--- src/rtl/alu_pkg.sv ---
// ---------------------------------------------------------------------------
// alu_pkg
//   Shared types for the ALU bitwise path.
//   logic_op_t : bitwise operation encoding used by logic_block and the issuer
//   state_t    : issuer FSM state encoding (also exported on the debug port)
//   cnt_width  : width of the lane counter for a given lane count (>= 1 bit)
// ---------------------------------------------------------------------------
package alu_pkg;

    typedef enum logic [1:0] {
        LOP_NOTB = 2'd0,
        LOP_AND  = 2'd1,
        LOP_OR   = 2'd2,
        LOP_XOR  = 2'd3
    } logic_op_t;

    typedef enum logic [1:0] {
        IDLE = 2'd0,
        RUN  = 2'd1,
        DONE = 2'd2
    } state_t;

    // A single-lane issuer still needs a 1-bit counter so the part-select
    // arithmetic stays well formed.
    function automatic int cnt_width(input int lanes);
        return (lanes > 1) ? $clog2(lanes) : 1;
    endfunction

endpackage

--- src/rtl/logic_block.sv ---
// ---------------------------------------------------------------------------
// logic_block
//   One word-wide bitwise unit. Purely combinational.
//   op_i   : operation (logic_op_t)
//   a_i    : operand A lane
//   b_i    : operand B lane
//   b_n_i  : inverted operand B lane (precomputed by the caller)
//   r_o    : result lane
// ---------------------------------------------------------------------------
module logic_block
    import alu_pkg::*;
#(
    parameter int word_width = 16
) (
    input  logic_op_t             op_i,
    input  logic [word_width-1:0] a_i,
    input  logic [word_width-1:0] b_i,
    input  logic [word_width-1:0] b_n_i,
    output logic [word_width-1:0] r_o
);

    always_comb begin
        r_o = '0;
        case (op_i)
            LOP_NOTB: r_o = b_n_i;
            LOP_AND:  r_o = a_i & b_i;
            LOP_OR:   r_o = a_i | b_i;
            LOP_XOR:  r_o = a_i ^ b_i;
            default:  r_o = '0;
        endcase
    end

endmodule

--- src/rtl/logic_serial_issuer.sv ---
// ---------------------------------------------------------------------------
// logic_serial_issuer
//   Accepts one wide bitwise request, runs it lane by lane through a single
//   logic_block, assembles the wide result and returns it.
//
//   Handshakes (both sides): a transfer happens at a rising clk_i edge where
//   valid and ready are both 1. A producer holds valid (and its payload)
//   until the transfer; ready never depends on the same side's valid.
//
//   Ports
//     clk_i, rst_i       clock, synchronous active-high reset
//     req_valid_i/ready_o request handshake; req_op_i, req_a_i, req_b_i payload
//     rsp_valid_o/ready_i response handshake; rsp_r_o, rsp_zero_o payload
//     busy_o             1 while a request is in RUN or DONE
//     dbg_state_o        current FSM state, for observation only
// ---------------------------------------------------------------------------
module logic_serial_issuer
    import alu_pkg::*;
#(
    parameter int word_width = 16,
    parameter int lanes      = 4
) (
    input  logic                        clk_i,
    input  logic                        rst_i,
    input  logic                        req_valid_i,
    output logic                        req_ready_o,
    input  logic [1:0]                  req_op_i,
    input  logic [word_width*lanes-1:0] req_a_i,
    input  logic [word_width*lanes-1:0] req_b_i,
    output logic                        rsp_valid_o,
    input  logic                        rsp_ready_i,
    output logic [word_width*lanes-1:0] rsp_r_o,
    output logic                        rsp_zero_o,
    output logic                        busy_o,
    output state_t                      dbg_state_o
);

    localparam int                W     = word_width * lanes;
    localparam int                CNT_W = cnt_width(lanes);
    localparam logic [CNT_W-1:0]  LAST  = CNT_W'(lanes - 1);

    state_t           state_q, state_d;
    logic [CNT_W-1:0] lane_cnt_q, lane_cnt_d;
    logic_op_t        op_q, op_d;
    logic [W-1:0]     a_q, a_d;
    logic [W-1:0]     b_q, b_d;
    logic [W-1:0]     res_q, res_d;
    logic             zero_q, zero_d;

    logic                  accept;
    logic [word_width-1:0] lane_a;
    logic [word_width-1:0] lane_b;
    logic [word_width-1:0] lane_b_n;
    logic [word_width-1:0] lane_r;

    // Lane selection for the shared logic_block
    assign lane_a   = a_q[int'(lane_cnt_q) * word_width +: word_width];
    assign lane_b   = b_q[int'(lane_cnt_q) * word_width +: word_width];
    assign lane_b_n = ~lane_b;

    logic_block #(
        .word_width(word_width)
    ) u_logic_block (
        .op_i  (op_q),
        .a_i   (lane_a),
        .b_i   (lane_b),
        .b_n_i (lane_b_n),
        .r_o   (lane_r)
    );

    always_comb begin
        state_d    = state_q;
        lane_cnt_d = lane_cnt_q;
        op_d       = op_q;
        a_d        = a_q;
        b_d        = b_q;
        res_d      = res_q;
        zero_d     = zero_q;

        // In DONE a new request may be taken on the same edge the result leaves.
        req_ready_o = (state_q == IDLE) | ((state_q == DONE) & rsp_ready_i);
        accept      = req_valid_i & req_ready_o;

        case (state_q)
            IDLE: begin
                state_d = IDLE;
            end
            RUN: begin
                res_d[int'(lane_cnt_q) * word_width +: word_width] = lane_r;
                if (lane_cnt_q == LAST) begin
                    state_d = DONE;
                    // Includes the lane written this cycle.
                    zero_d  = ~|res_d;
                end else begin
                    lane_cnt_d = lane_cnt_q + 1'b1;
                end
            end
            DONE: begin
                if (rsp_ready_i) begin
                    state_d = IDLE;
                end
            end
            default: begin
                state_d = IDLE;
            end
        endcase

        if (accept) begin
            op_d       = logic_op_t'(req_op_i);
            a_d        = req_a_i;
            b_d        = req_b_i;
            res_d      = '0;
            lane_cnt_d = '0;
            state_d    = RUN;
        end
    end

    always_ff @(posedge clk_i) begin
        if (rst_i) begin
            state_q    <= IDLE;
            lane_cnt_q <= '0;
            op_q       <= LOP_NOTB;
            a_q        <= '0;
            b_q        <= '0;
            res_q      <= '0;
            zero_q     <= 1'b0;
        end else begin
            state_q    <= state_d;
            lane_cnt_q <= lane_cnt_d;
            op_q       <= op_d;
            a_q        <= a_d;
            b_q        <= b_d;
            res_q      <= res_d;
            zero_q     <= zero_d;
        end
    end

    assign rsp_valid_o = (state_q == DONE);
    assign rsp_r_o     = res_q;
    assign rsp_zero_o  = zero_q;
    assign busy_o      = (state_q != IDLE);
    assign dbg_state_o = state_q;

endmodule

--- config.mk ---
export PLATFORM = ihp-sg13g2
export DESIGN_NAME = logic_serial_issuer
export DESIGN_NICKNAME = d
export VERILOG_FILES = /design/src/rtl/alu_pkg.sv /design/src/rtl/logic_block.sv /design/src/rtl/logic_serial_issuer.sv
export SDC_FILE = /design/constraint.sdc
export NUM_CORES = 1
export LEC_CHECK = 0
export BUFFER_PORTS_ARGS = -buffer_cell sg13g2_buf_2
export CAP_MARGIN = 20
export CORE_MARGIN = 17
export CORE_UTILIZATION = 56
export CTS_CLUSTER_SIZE = 8
export DETAILED_ROUTE_END_ITERATION = 12
export HOLD_SLACK_MARGIN = 0.08
export PLACE_DENSITY_LB_ADDON = 0.08
export SLEW_MARGIN = 20
export SYNTH_ARGS = -nofsm -noshare
export SYNTH_HDL_FRONTEND = slang
export SYNTH_HIERARCHICAL = 1
export SYNTH_SLANG_ARGS = --single-unit
--- constraint.sdc ---
create_clock -name clk_i -period 3.1 [get_ports clk_i]
set_input_delay 0.775 -clock clk_i [delete_from_list [all_inputs] [get_ports clk_i]]
set_output_delay 0.775 -clock clk_i [all_outputs]
set_load 0.01 [all_outputs]
==> impl_summary.txt, run 1 <==
----------------------------------------------------
[Drt]
  Drc violations ... 0
  Remaining antenna violation count ... 0
  Vias after detailed routing ... 9,409
  First-pass iteration count of the detailed router ... 5
  Average vias per placed instance ... 5.779
  First DRT Iteration DRCs ... 652
  Post-detailed-route wirelength per cell ... 26.82 um
  Total detailed-routing wirelength ... 43.67 mm

[Flow run]
  Max_cap viols ... 0

[STA]
  Hold Violations, Final ... 0
  RSZ-0062 raised after global routing ... no
  Clock Skews ... 0.009441 ns
  Final setup violation count ... 0
  Total negative setup slack ... 0 ns
  Achievable clock frequency ... 407.3 MHz
  Tcrit/Tclk final ... 0.7921
  Worst Max-Slew Pin Slew ... 0.5525 ns
  Pins over their fanout limit ... 1
  Period minus WS final ... 2.455 ns
  Number of pins with negative max-slew slack in the final report ... 0
  Headroom to the max-slew limit ... 0.7797

[Synthesis]
  Number of register bits inferred by synthesis ... 199
  Mean area per synthesized cell ... 16.35 um^2
  Top flip-flop cell by instance count after synthesis ... dfrbpq_1
  Area of the mapped netlist ... 18,600 um^2
  Gate count of the mapped netlist ... 1,138
  Synthesis warning total ... 4
  Share of synthesized area occupied by flip-flops and latches ... 0.5240
  Library cells used by synthesis ... 35

[CTS]
  Cts bufs inserted ... 49
  Clock Pin Slew Worst Setup and Hold Paths ... 0.04 ns
  Total of cells resized after clock tree synthesis ... 0
  Post-cts hold buffer count ... 0
  Total setup buffers inserted after CTS ... 0
  Root Buffer ... buf_8
  Insertion delay to the later sink of the worst-skew pair ... 0.38 ns
  Clock tree from TritonCTS ... done
  Number of clock sinks ... 199
  Maximum clock path buffer count ... 3
  H-Tree Depth ... 5

[Power and ir drop]
  Maximum vdd drop ... 8539 uV
  Power density over cell area ... 279.8 nW/um^2
  Leakage component of the power ... 687.7 nW

[GRT]
  First-pass GRT wire length ... 66.54 mm
  Overflow left after global routing ... 0
  Via count of the first global-routing pass ... 9,653
  Total global-route track usage ... 0.1221
  Number of antenna violations at the first check in global routing ... 0
  Pin count of the biggest net entering global routing ... 17

[Floorplanning]
  Die footprint ... 46,770 um^2
  Well-tap cell count ... 0
  Chip Width ... 216.3 um
  Total I/O pin count ... 204
  Die Y-Extent ... 216.3 um
  Floorplan Core Area ... 32,320 um^2
  Cell row count ... 47
  Effective utilization at floorplan ... 0.5756

[Worst setup path]
  CP max FO ... 8
  Worst Setup End Kind ... flop
  Type of origin of the critical path ... flop
  Data arrival time of the critical path ... 2.72 ns
  Crit path kind ... reg2reg
  CP required ... 3.36 ns

[Place]
  Input/output buffers ... 203
  Final RePlAce weighted congestion ... 0.5473
  Dpl hpwl ... 35.12 mm
  Cell area after placement ... 21,920 um^2

[Finish]
  Share of post-route cells with drive strength above 1 ... 0.1628
  Post-route cell area ... 23,460 um^2
  Number of nets at the end of the flow ... 1,757
  Syn-to-layout area delta ... 26.10%
  Antenna diode instance count ... 0

[Status]
  Outcome ... finished with violations
  Violations in the final reports ... max-fanout violations

[Worst hold path]
  Classification of the worst-slack hold path ... reg2reg

----------------------------------------------------
==> path summary, 6_finish.rpt <==
| kind | start | endpoint | slack, ns | cells past startpoint |
|---|---|---|---|---|
| setup / recovery | lane_cnt_q[0] | rsp_zero_o | 0.64 | 12 |
| hold / removal | b_q[60] | b_q[60] | 0.30 | 2 |
| hold reg to reg | b_q[60] | b_q[60] | 0.30 | 2 |
| setup reg to reg | lane_cnt_q[0] | rsp_zero_o | 0.64 | 12 |
==> layout make-up <==
type	count	area, um^2
clock buffers	49	1504
inverters	38	219.5
flip-flops and latches	199	9749
clock inverters	7	38.10
tie cells	199	1444
fillers	1504	8860
multi-input cells	799	7659
repair buffers	337	2847
==> layout by cell type (no fill, tap or decap), drive strengths merged <==
cell type,synthesis,layout
a21o,1,1
a21oi,203,203
a221oi,15,15
a22oi,5,5
and2,2,2
and4,1,1
buf,101,386
dfrbpq,199,199
inv,38,45
mux2,2,2
mux4,32,32
nand2,391,391
nand2b,9,9
nand3,21,21
nand3b,2,2
nand4,2,2
nor2,18,18
nor2b,4,4
nor3,27,27
nor4,10,10
o21ai,41,41
or2,5,5
or3,3,3
or4,5,5
tiehi,1,199
==> through the flow <==
stage | hold slack [ns] | setup slack (ns) | total power, mW | instances | utilization
after floorplan | 0.2771 | 0.8698 | 4.056 | 1336 | -
after global placement | 0.2868 | 0.7519 | 4.243 | 1572 | 0.6782
after detailed placement | 0.2890 | 0.6640 | 4.256 | 1572 | 0.6782
after CTS | 0.2966 | 0.6528 | 6.573 | 1628 | 0.7259
after global routing | 0.3047 | 0.4183 | 6.758 | 1628 | 0.7259
final | 0.2956 | 0.6446 | 6.565 | 1628 | 0.7259
==> per-layer routing <==
layer	wire, um	vias up	track usage
Metal5	58	-	0.0004397
Metal4	2096	9	0.005972
Metal3	18750	321	0.1851
Metal2	22760	4262	0.3120
Metal1	-	4817	-
==> critical path, cell delays in order, from the launching register on <==
cell	delay, ns
dfrbpq_1	0.37
buf_8	0.18
buf_1	0.20
mux4_1	0.33
nand3_1	0.06
o21ai_1	0.05
a221oi_1	0.48
inv_1	0.22
a22oi_1	0.13
mux2_1	0.13
o21ai_1	0.06
nand4_1	0.06
o21ai_1	0.06
==> power breakdown <==
group | switching (mW) | total [mW] | internal [mW]
clock | 0.789 | 2.33 | 1.54
combinational | 0.339 | 0.566 | 0.227
sequential | 0.0532 | 3.67 | 3.62
total | 1.18 | 6.56 | 5.38
==> state kept, by name, summed over array words and instances (netlist names) <==
name,cells
a_q,64
b_q,64
lane_cnt_q,2
rsp_zero_o,1
dbg_state_o,2
op_q,2
rsp_r_o,64
==> cell families after synthesis <==
group | count (synthesis) | synth area share
simple gates | 500 | 0.2099
compound gates | 265 | 0.1343
flops | 199 | 0.5240
buf+inv | 139 | 0.06398
mux | 34 | 0.06749
other cells | 1 | 0.0003901
==> Yosys cell counts (6+ instances only) <==
library cell / instances / share of area
inv_1: 37 / 0.011
mux4_1: 32 / 0.066
buf_2: 27 / 0.013
dfrbpq_1: 199 / 0.52
buf_8: 6 / 0.0076
nor2_1: 14 / 0.0055
nor4_1: 9 / 0.0053
nand2b_1: 8 / 0.0039
a221oi_1: 15 / 0.012
o21ai_1: 41 / 0.020
buf_1: 64 / 0.025
nor3_1: 27 / 0.013
nand2_1: 390 / 0.15
nand3_1: 21 / 0.010
a21oi_1: 203 / 0.099
(Power assumes the default switching activity.)
==> run 2, diff against run 1 <==
- clock period: 3.1 -> 2.34 ns (I/O delays scaled with it)
==> run 2 against run 1 <==
The flow still finishes with violations (max-fanout violations). Die area is the same. Register-to-register slack got worse by 0.48 ns. Hold slack better by 0.00055 ns. Non-clock buffer count up 15. Fmax is 13% higher. Combinational power up 37%. Flip-flop and latch count did not move. Cell area up 0.88%. Utilization grew 0.64 points.
==> impl_summary.txt, run 2 (synthesis gave the netlist of run 1 again) <==
----------------------------------------------------
[Status]
  Outcome ... finished with violations
  Violations in the final reports ... max-fanout violations

[GRT]
  Number of antenna violations at the first check in global routing ... 0
  First-pass GRT wire length ... 65.85 mm
  Grt Metal3 use ... 0.1924
  Global routing Metal4 resource utilization ... 0.002800
  Most Used Layer, Global Route ... Metal2
  Pin count of the biggest net entering global routing ... 17
  Total global-route track usage ... 0.1210
  Fraction of Metal2 tracks used by global routing ... 0.3010
  Via count of the first global-routing pass ... 9,494
  Overflow left after global routing ... 0

[Finish]
  Leading cell type in the layout, fill and taps excluded ... nand2_1
  Share of post-route cells with drive strength above 1 ... 0.1680
  Antenna diode instance count ... 0
  Number of fill cells in the layout ... 1,488
  Number of nets at the end of the flow ... 1,772
  Combined flip-flop and latch cell area ... 9749 um^2
  Multi-input gate area in the final layout ... 7659 um^2
  Syn-to-layout area delta ... 27.21%
  Commonest cells after routing, fill and taps aside ... nand2_1 (390), buf_2 (209), a21oi_1 (203)

[CTS]
  Maximum clock path buffer count ... 3
  Number of clock sinks ... 199
  Cts bufs inserted ... 49
  Total setup buffers inserted after CTS ... 0
  Root Buffer ... buf_8
  Clock tree from TritonCTS ... done
  Total of cells resized after clock tree synthesis ... 0
  H-Tree Depth ... 5
  Post-cts hold buffer count ... 0
  Insertion delay to the later sink of the worst-skew pair ... 0.39 ns
  Clock Pin Slew Worst Setup and Hold Paths ... 0.03 ns

[STA]
  Tcrit/Tclk final ... 0.9302
  Achievable clock frequency ... 459.4 MHz
  Period minus WS final ... 2.177 ns
  Final setup violation count ... 0
  RSZ-0062 raised after global routing ... no
  Worst hold slack across all endpoints ... 0.2962 ns
  Hold Violations, Final ... 0
  Total negative setup slack ... 0 ns
  Clock Skews ... 0.01990 ns
  Worst Max-Slew Pin Slew ... 0.5426 ns
  Pins over their fanout limit ... 1
  Headroom to the max-slew limit ... 0.7836
  Final critical-path setup slack ... 0.1634 ns
  Number of pins with negative max-slew slack in the final report ... 0

[Floorplanning]
  Floorplan Core Area ... 32,320 um^2
  Die footprint ... 46,770 um^2
  Well-tap cell count ... 0
  Chip Width ... 216.3 um
  Cell row count ... 47
  Effective utilization at floorplan ... 0.5756
  Total I/O pin count ... 204
  Die Y-Extent ... 216.3 um

[Power and ir drop]
  Switching part of the total power ... 0.1797
  Internal power ... 7.147 mW
  Leakage component of the power ... 674.6 nW
  Reg power frac ... 0.558
  Part of the total power dissipated in combinational logic ... 0.089
  Net switching power figure ... 1.565 mW
  Maximum vdd drop ... 8607 uV
  Total Power ... 8.713 mW
  Power density over cell area ... 368.2 nW/um^2
  Fraction of power consumed by the clock network ... 0.353

[Drt]
  Detail Route Metal4 WL ... 1.551 mm
  Metal2 WL ... 22.19 mm
  First-pass iteration count of the detailed router ... 5
  Drc violations ... 0
  Remaining antenna violation count ... 0
  Vias after detailed routing ... 9,374
  Total detailed-routing wirelength ... 43.11 mm
  First DRT Iteration DRCs ... 690
  Average vias per placed instance ... 5.705
  Wire length on Metal3 ... 19.36 mm
  Post-detailed-route wirelength per cell ... 26.24 um

[Place]
  Final RePlAce weighted congestion ... 0.5441
  Dpl ws ... 0.2358 ns
  Input/output buffers ... 203
  Dpl hpwl ... 34.76 mm

[Flow run]
  Max_cap viols ... 0

[Worst setup path]
  CP required ... 2.59 ns
  Worst Setup End Kind ... flop
  CP max FO ... 8
  Data arrival time of the critical path ... 2.43 ns
  Crit path kind ... reg2reg
  Type of origin of the critical path ... flop
  Worst reg2reg path depth ... 11

[Worst hold path]
  Hold path cells ... 2
  Classification of the worst-slack hold path ... reg2reg

----------------------------------------------------
-- run 2: changes by cell type in the layout (fill, tap and decap cells not counted), sizes merged --
cell / change
buf: +15
-- run 2: final cells by class --
class,count,area share
repair buffers,352,0.1290
tie cells,199,0.06102
inverters,38,0.009276
clock inverters,7,0.001610
multi-input cells,799,0.3236
clock buffers,49,0.06355
flip-flops and latches,199,0.4119
-- run 2: final timing paths --
path,start,endpoint,slack [ns]
worst min-delay path,b_q[11],b_q[11],0.30
worst max register to register,lane_cnt_q[0],rsp_zero_o,0.16
worst max-delay path,lane_cnt_q[0],rsp_zero_o,0.16
worst min register to register,b_q[11],b_q[11],0.30
-- run 2: critical path, stage by stage, from the launching register on --
cell,delay (ns)
dfrbpq_1,0.33
buf_8,0.17
buf_1,0.17
mux4_1,0.32
o21ai_1,0.11
a221oi_1,0.11
nor2_1,0.13
nand3b_1,0.11
nor4_1,0.16
nand4_1,0.16
or4_1,0.19
o21ai_1,0.09
-- run 2: metal layers --
metal	share of wire	vias up
Metal5	0.00021	-
Metal4	0.036	3
Metal1	-	4844
Metal3	0.45	246
Metal2	0.51	4281
-- run 2: stage by stage --
stage,std cells,instance area [um^2],utilization
final,1643,23670,0.7323
after global routing,1643,23670,0.7323
after CTS,1643,23670,0.7323
after detailed placement,1587,22120,0.6846
after global placement,1587,22120,0.6846
after floorplan,1336,20040,-
-- run 2: power groups by stage --
stage               combinational [mW]  sequential [mW]  clock (mW)
CTS                              0.765             4.86        3.09
global route                     0.855             4.87        3.25
detailed placement               0.758             4.90           0
floorplan                        0.501             4.87           0
global placement                 0.745             4.90           0
finish                           0.777             4.86        3.08
==> run 3, diff against run 2 <==
==> constraint.sdc (replaced) <==
create_clock -name clk_i -period 2.34 [get_ports clk_i]
set_input_delay 0.234 -clock clk_i [delete_from_list [all_inputs] [get_ports clk_i]]
set_output_delay 0.234 -clock clk_i [all_outputs]
set_load 0.01 [all_outputs]
==> run 3 against run 2 <==
The run still ends with max-fanout violations unresolved. Wire length increased by 12%. Hold slack got worse by 0.21 ns. Utilization rose by 6.2 points. Clock-buffer cell count stayed put. First-iteration DRC count down 3.8%. Combinational power rose by 19%. Setup slack improved by 0.037 ns. Non-clock buffer count is 122 higher. Via count increased by 9.8%. Critical endpoint unchanged. Largest power group unchanged.
==> impl_summary.txt, run 3 (synthesis gave the netlist of run 1 again) <==
----------------------------------------------------
[CTS]
  Number of clock sinks ... 199
  Insertion delay to the later sink of the worst-skew pair ... 0.38 ns
  Cts bufs inserted ... 49
  Maximum clock path buffer count ... 3
  H-Tree Depth ... 5
  Total of cells resized after clock tree synthesis ... 0
  Clock tree from TritonCTS ... done
  Root Buffer ... buf_8
  Clock Pin Slew Worst Setup and Hold Paths ... 0.03 ns

[STA]
  Worst Max-Slew Pin Slew ... 0.4973 ns
  Total negative setup slack ... 0 ns
  Pins over their fanout limit ... 1
  Achievable clock frequency ... 467.4 MHz
  Headroom to the max-slew limit ... 0.8017
  Tcrit/Tclk final ... 0.9144
  Number of pins with negative max-slew slack in the final report ... 0
  Hold Violations, Final ... 0
  Clock Skews ... 0.008195 ns
  Period minus WS final ... 2.140 ns
  RSZ-0062 raised after global routing ... no
  Final setup violation count ... 0

[Floorplanning]
  Well-tap cell count ... 0
  Total I/O pin count ... 204
  Floorplan Core Area ... 32,320 um^2
  Die Y-Extent ... 216.3 um
  Die footprint ... 46,770 um^2
  Cell row count ... 47
  Effective utilization at floorplan ... 0.5756
  Chip Width ... 216.3 um

[Worst setup path]
  CP max FO ... 8
  Worst Setup End Kind ... flop
  Critical path launch point ... lane_cnt_q[0]
  Data arrival time of the critical path ... 2.38 ns
  Type of origin of the critical path ... flop
  Worst reg2reg path depth ... 10
  Crit path kind ... reg2reg
  Reg2Reg Launch Point ... lane_cnt_q[0]
  CP required ... 2.58 ns

[Finish]
  Syn-to-layout area delta ... 38.03%
  Number of nets at the end of the flow ... 1,894
  Leading cell type in the layout, fill and taps excluded ... nand2_1
  Commonest cells after routing, fill and taps aside ... nand2_1 (390), buf_2 (211), a21oi_1 (203)
  Antenna diode instance count ... 0
  Number of fill cells in the layout ... 1,290
  Fin cells ... 1,765
  Multi-input gate area in the final layout ... 7659 um^2
  Share of post-route cells with drive strength above 1 ... 0.1547
  Combined flip-flop and latch cell area ... 9749 um^2

[Power and ir drop]
  Power density over cell area ... 345.8 nW/um^2
  Leakage component of the power ... 605.1 nW
  Maximum vdd drop ... 11,420 uV

[Worst hold path]
  Launch point of the worst hold path ... req_b_i[47]
  Hold path cells ... 3
  Classification of the worst-slack hold path ... in2reg

[GRT]
  Via count of the first global-routing pass ... 10,219
  Total global-route track usage ... 0.1356
  Number of antenna violations at the first check in global routing ... 0
  Overflow left after global routing ... 0
  First-pass GRT wire length ... 73.94 mm
  Pin count of the biggest net entering global routing ... 17

[Drt]
  Drc violations ... 0
  Total detailed-routing wirelength ... 48.42 mm
  Remaining antenna violation count ... 0
  Detail Route Metal4 WL ... 2.545 mm
  Wire length on Metal3 ... 20.28 mm
  First-pass iteration count of the detailed router ... 5
  Post-detailed-route wirelength per cell ... 27.43 um
  Vias after detailed routing ... 10,293
  Average vias per placed instance ... 5.832
  Metal2 WL ... 25.58 mm
  First DRT Iteration DRCs ... 664

[Place]
  Input/output buffers ... 203
  Final RePlAce weighted congestion ... 0.5426
  Dpl hpwl ... 34.95 mm
  Number of instances in the placed design ... 1,579

[Status]
  Outcome ... finished with violations
  Violations in the final reports ... max-fanout violations

[Flow run]
  Max_cap viols ... 0

----------------------------------------------------
[run 3: critical path, cell delays in order (launching register included)]
cell,delay [ns]
dfrbpq_1,0.33
buf_8,0.17
buf_8,0.12
mux4_1,0.30
o21ai_1,0.13
a221oi_1,0.17
nor3_1,0.18
and4_1,0.21
nand4_1,0.12
or4_1,0.19
o21ai_1,0.09
[run 3: worst paths after layout]
| path | endpoint | slack (ns) |
|---|---|---|
| setup / recovery | rsp_zero_o | 0.20 |
| hold / removal | b_q[47] | 0.09 |
| setup reg to reg | rsp_zero_o | 0.20 |
| hold reg to reg | rsp_r_o[50] | 0.30 |
[run 3: final cells by class]
cell class | count | area share
flip-flops and latches | 199 | 0.3796
inverters | 38 | 0.008549
tie cells | 199 | 0.05624
repair buffers | 474 | 0.1973
clock inverters | 7 | 0.001484
multi-input cells | 799 | 0.2982
clock buffers | 49 | 0.05857
[run 3: report_power, final]
part / switching, mW / internal (mW) / total [mW]
Clock: 1.05 / 2.04 / 3.09
Combinational: 0.497 / 0.425 / 0.923
Sequential: 0.0759 / 4.79 / 4.87
Total: 1.62 / 7.26 / 8.88
[run 3: what timing repair did]
action	in CTS	in global routing
endpoints found under the setup margin	0	0
hold endpoints to repair	130	0
hold buffers	130	0
setup buffers	0	0
[run 3: through the flow]
step / total power, mW / worst slack [ns] / hold WS, ns / util / instance area, um^2
finish: 8.881 / 0.2003 / 0.08985 / 0.7946 / 25680
detailed placement: 5.661 / 0.2392 / 0.2898 / 0.6812 / 22020
floorplan: 5.374 / 0.1098 / 0.2771 / - / 20040
CTS: 8.843 / 0.2286 / 0.08275 / 0.7946 / 25680
global placement: 5.644 / 0.3323 / 0.2856 / 0.6812 / 22020
global route: 9.119 / 0.06650 / 0.09748 / 0.7946 / 25680
[run 3: per-layer routing]
| metal | global-route usage | part of all wire |
|---|---|---|
| Metal4 | 0.006812 | 0.053 |
| Metal3 | 0.1994 | 0.42 |
| Metal2 | 0.3546 | 0.53 |
| Metal5 | 0 | 0.00031 |
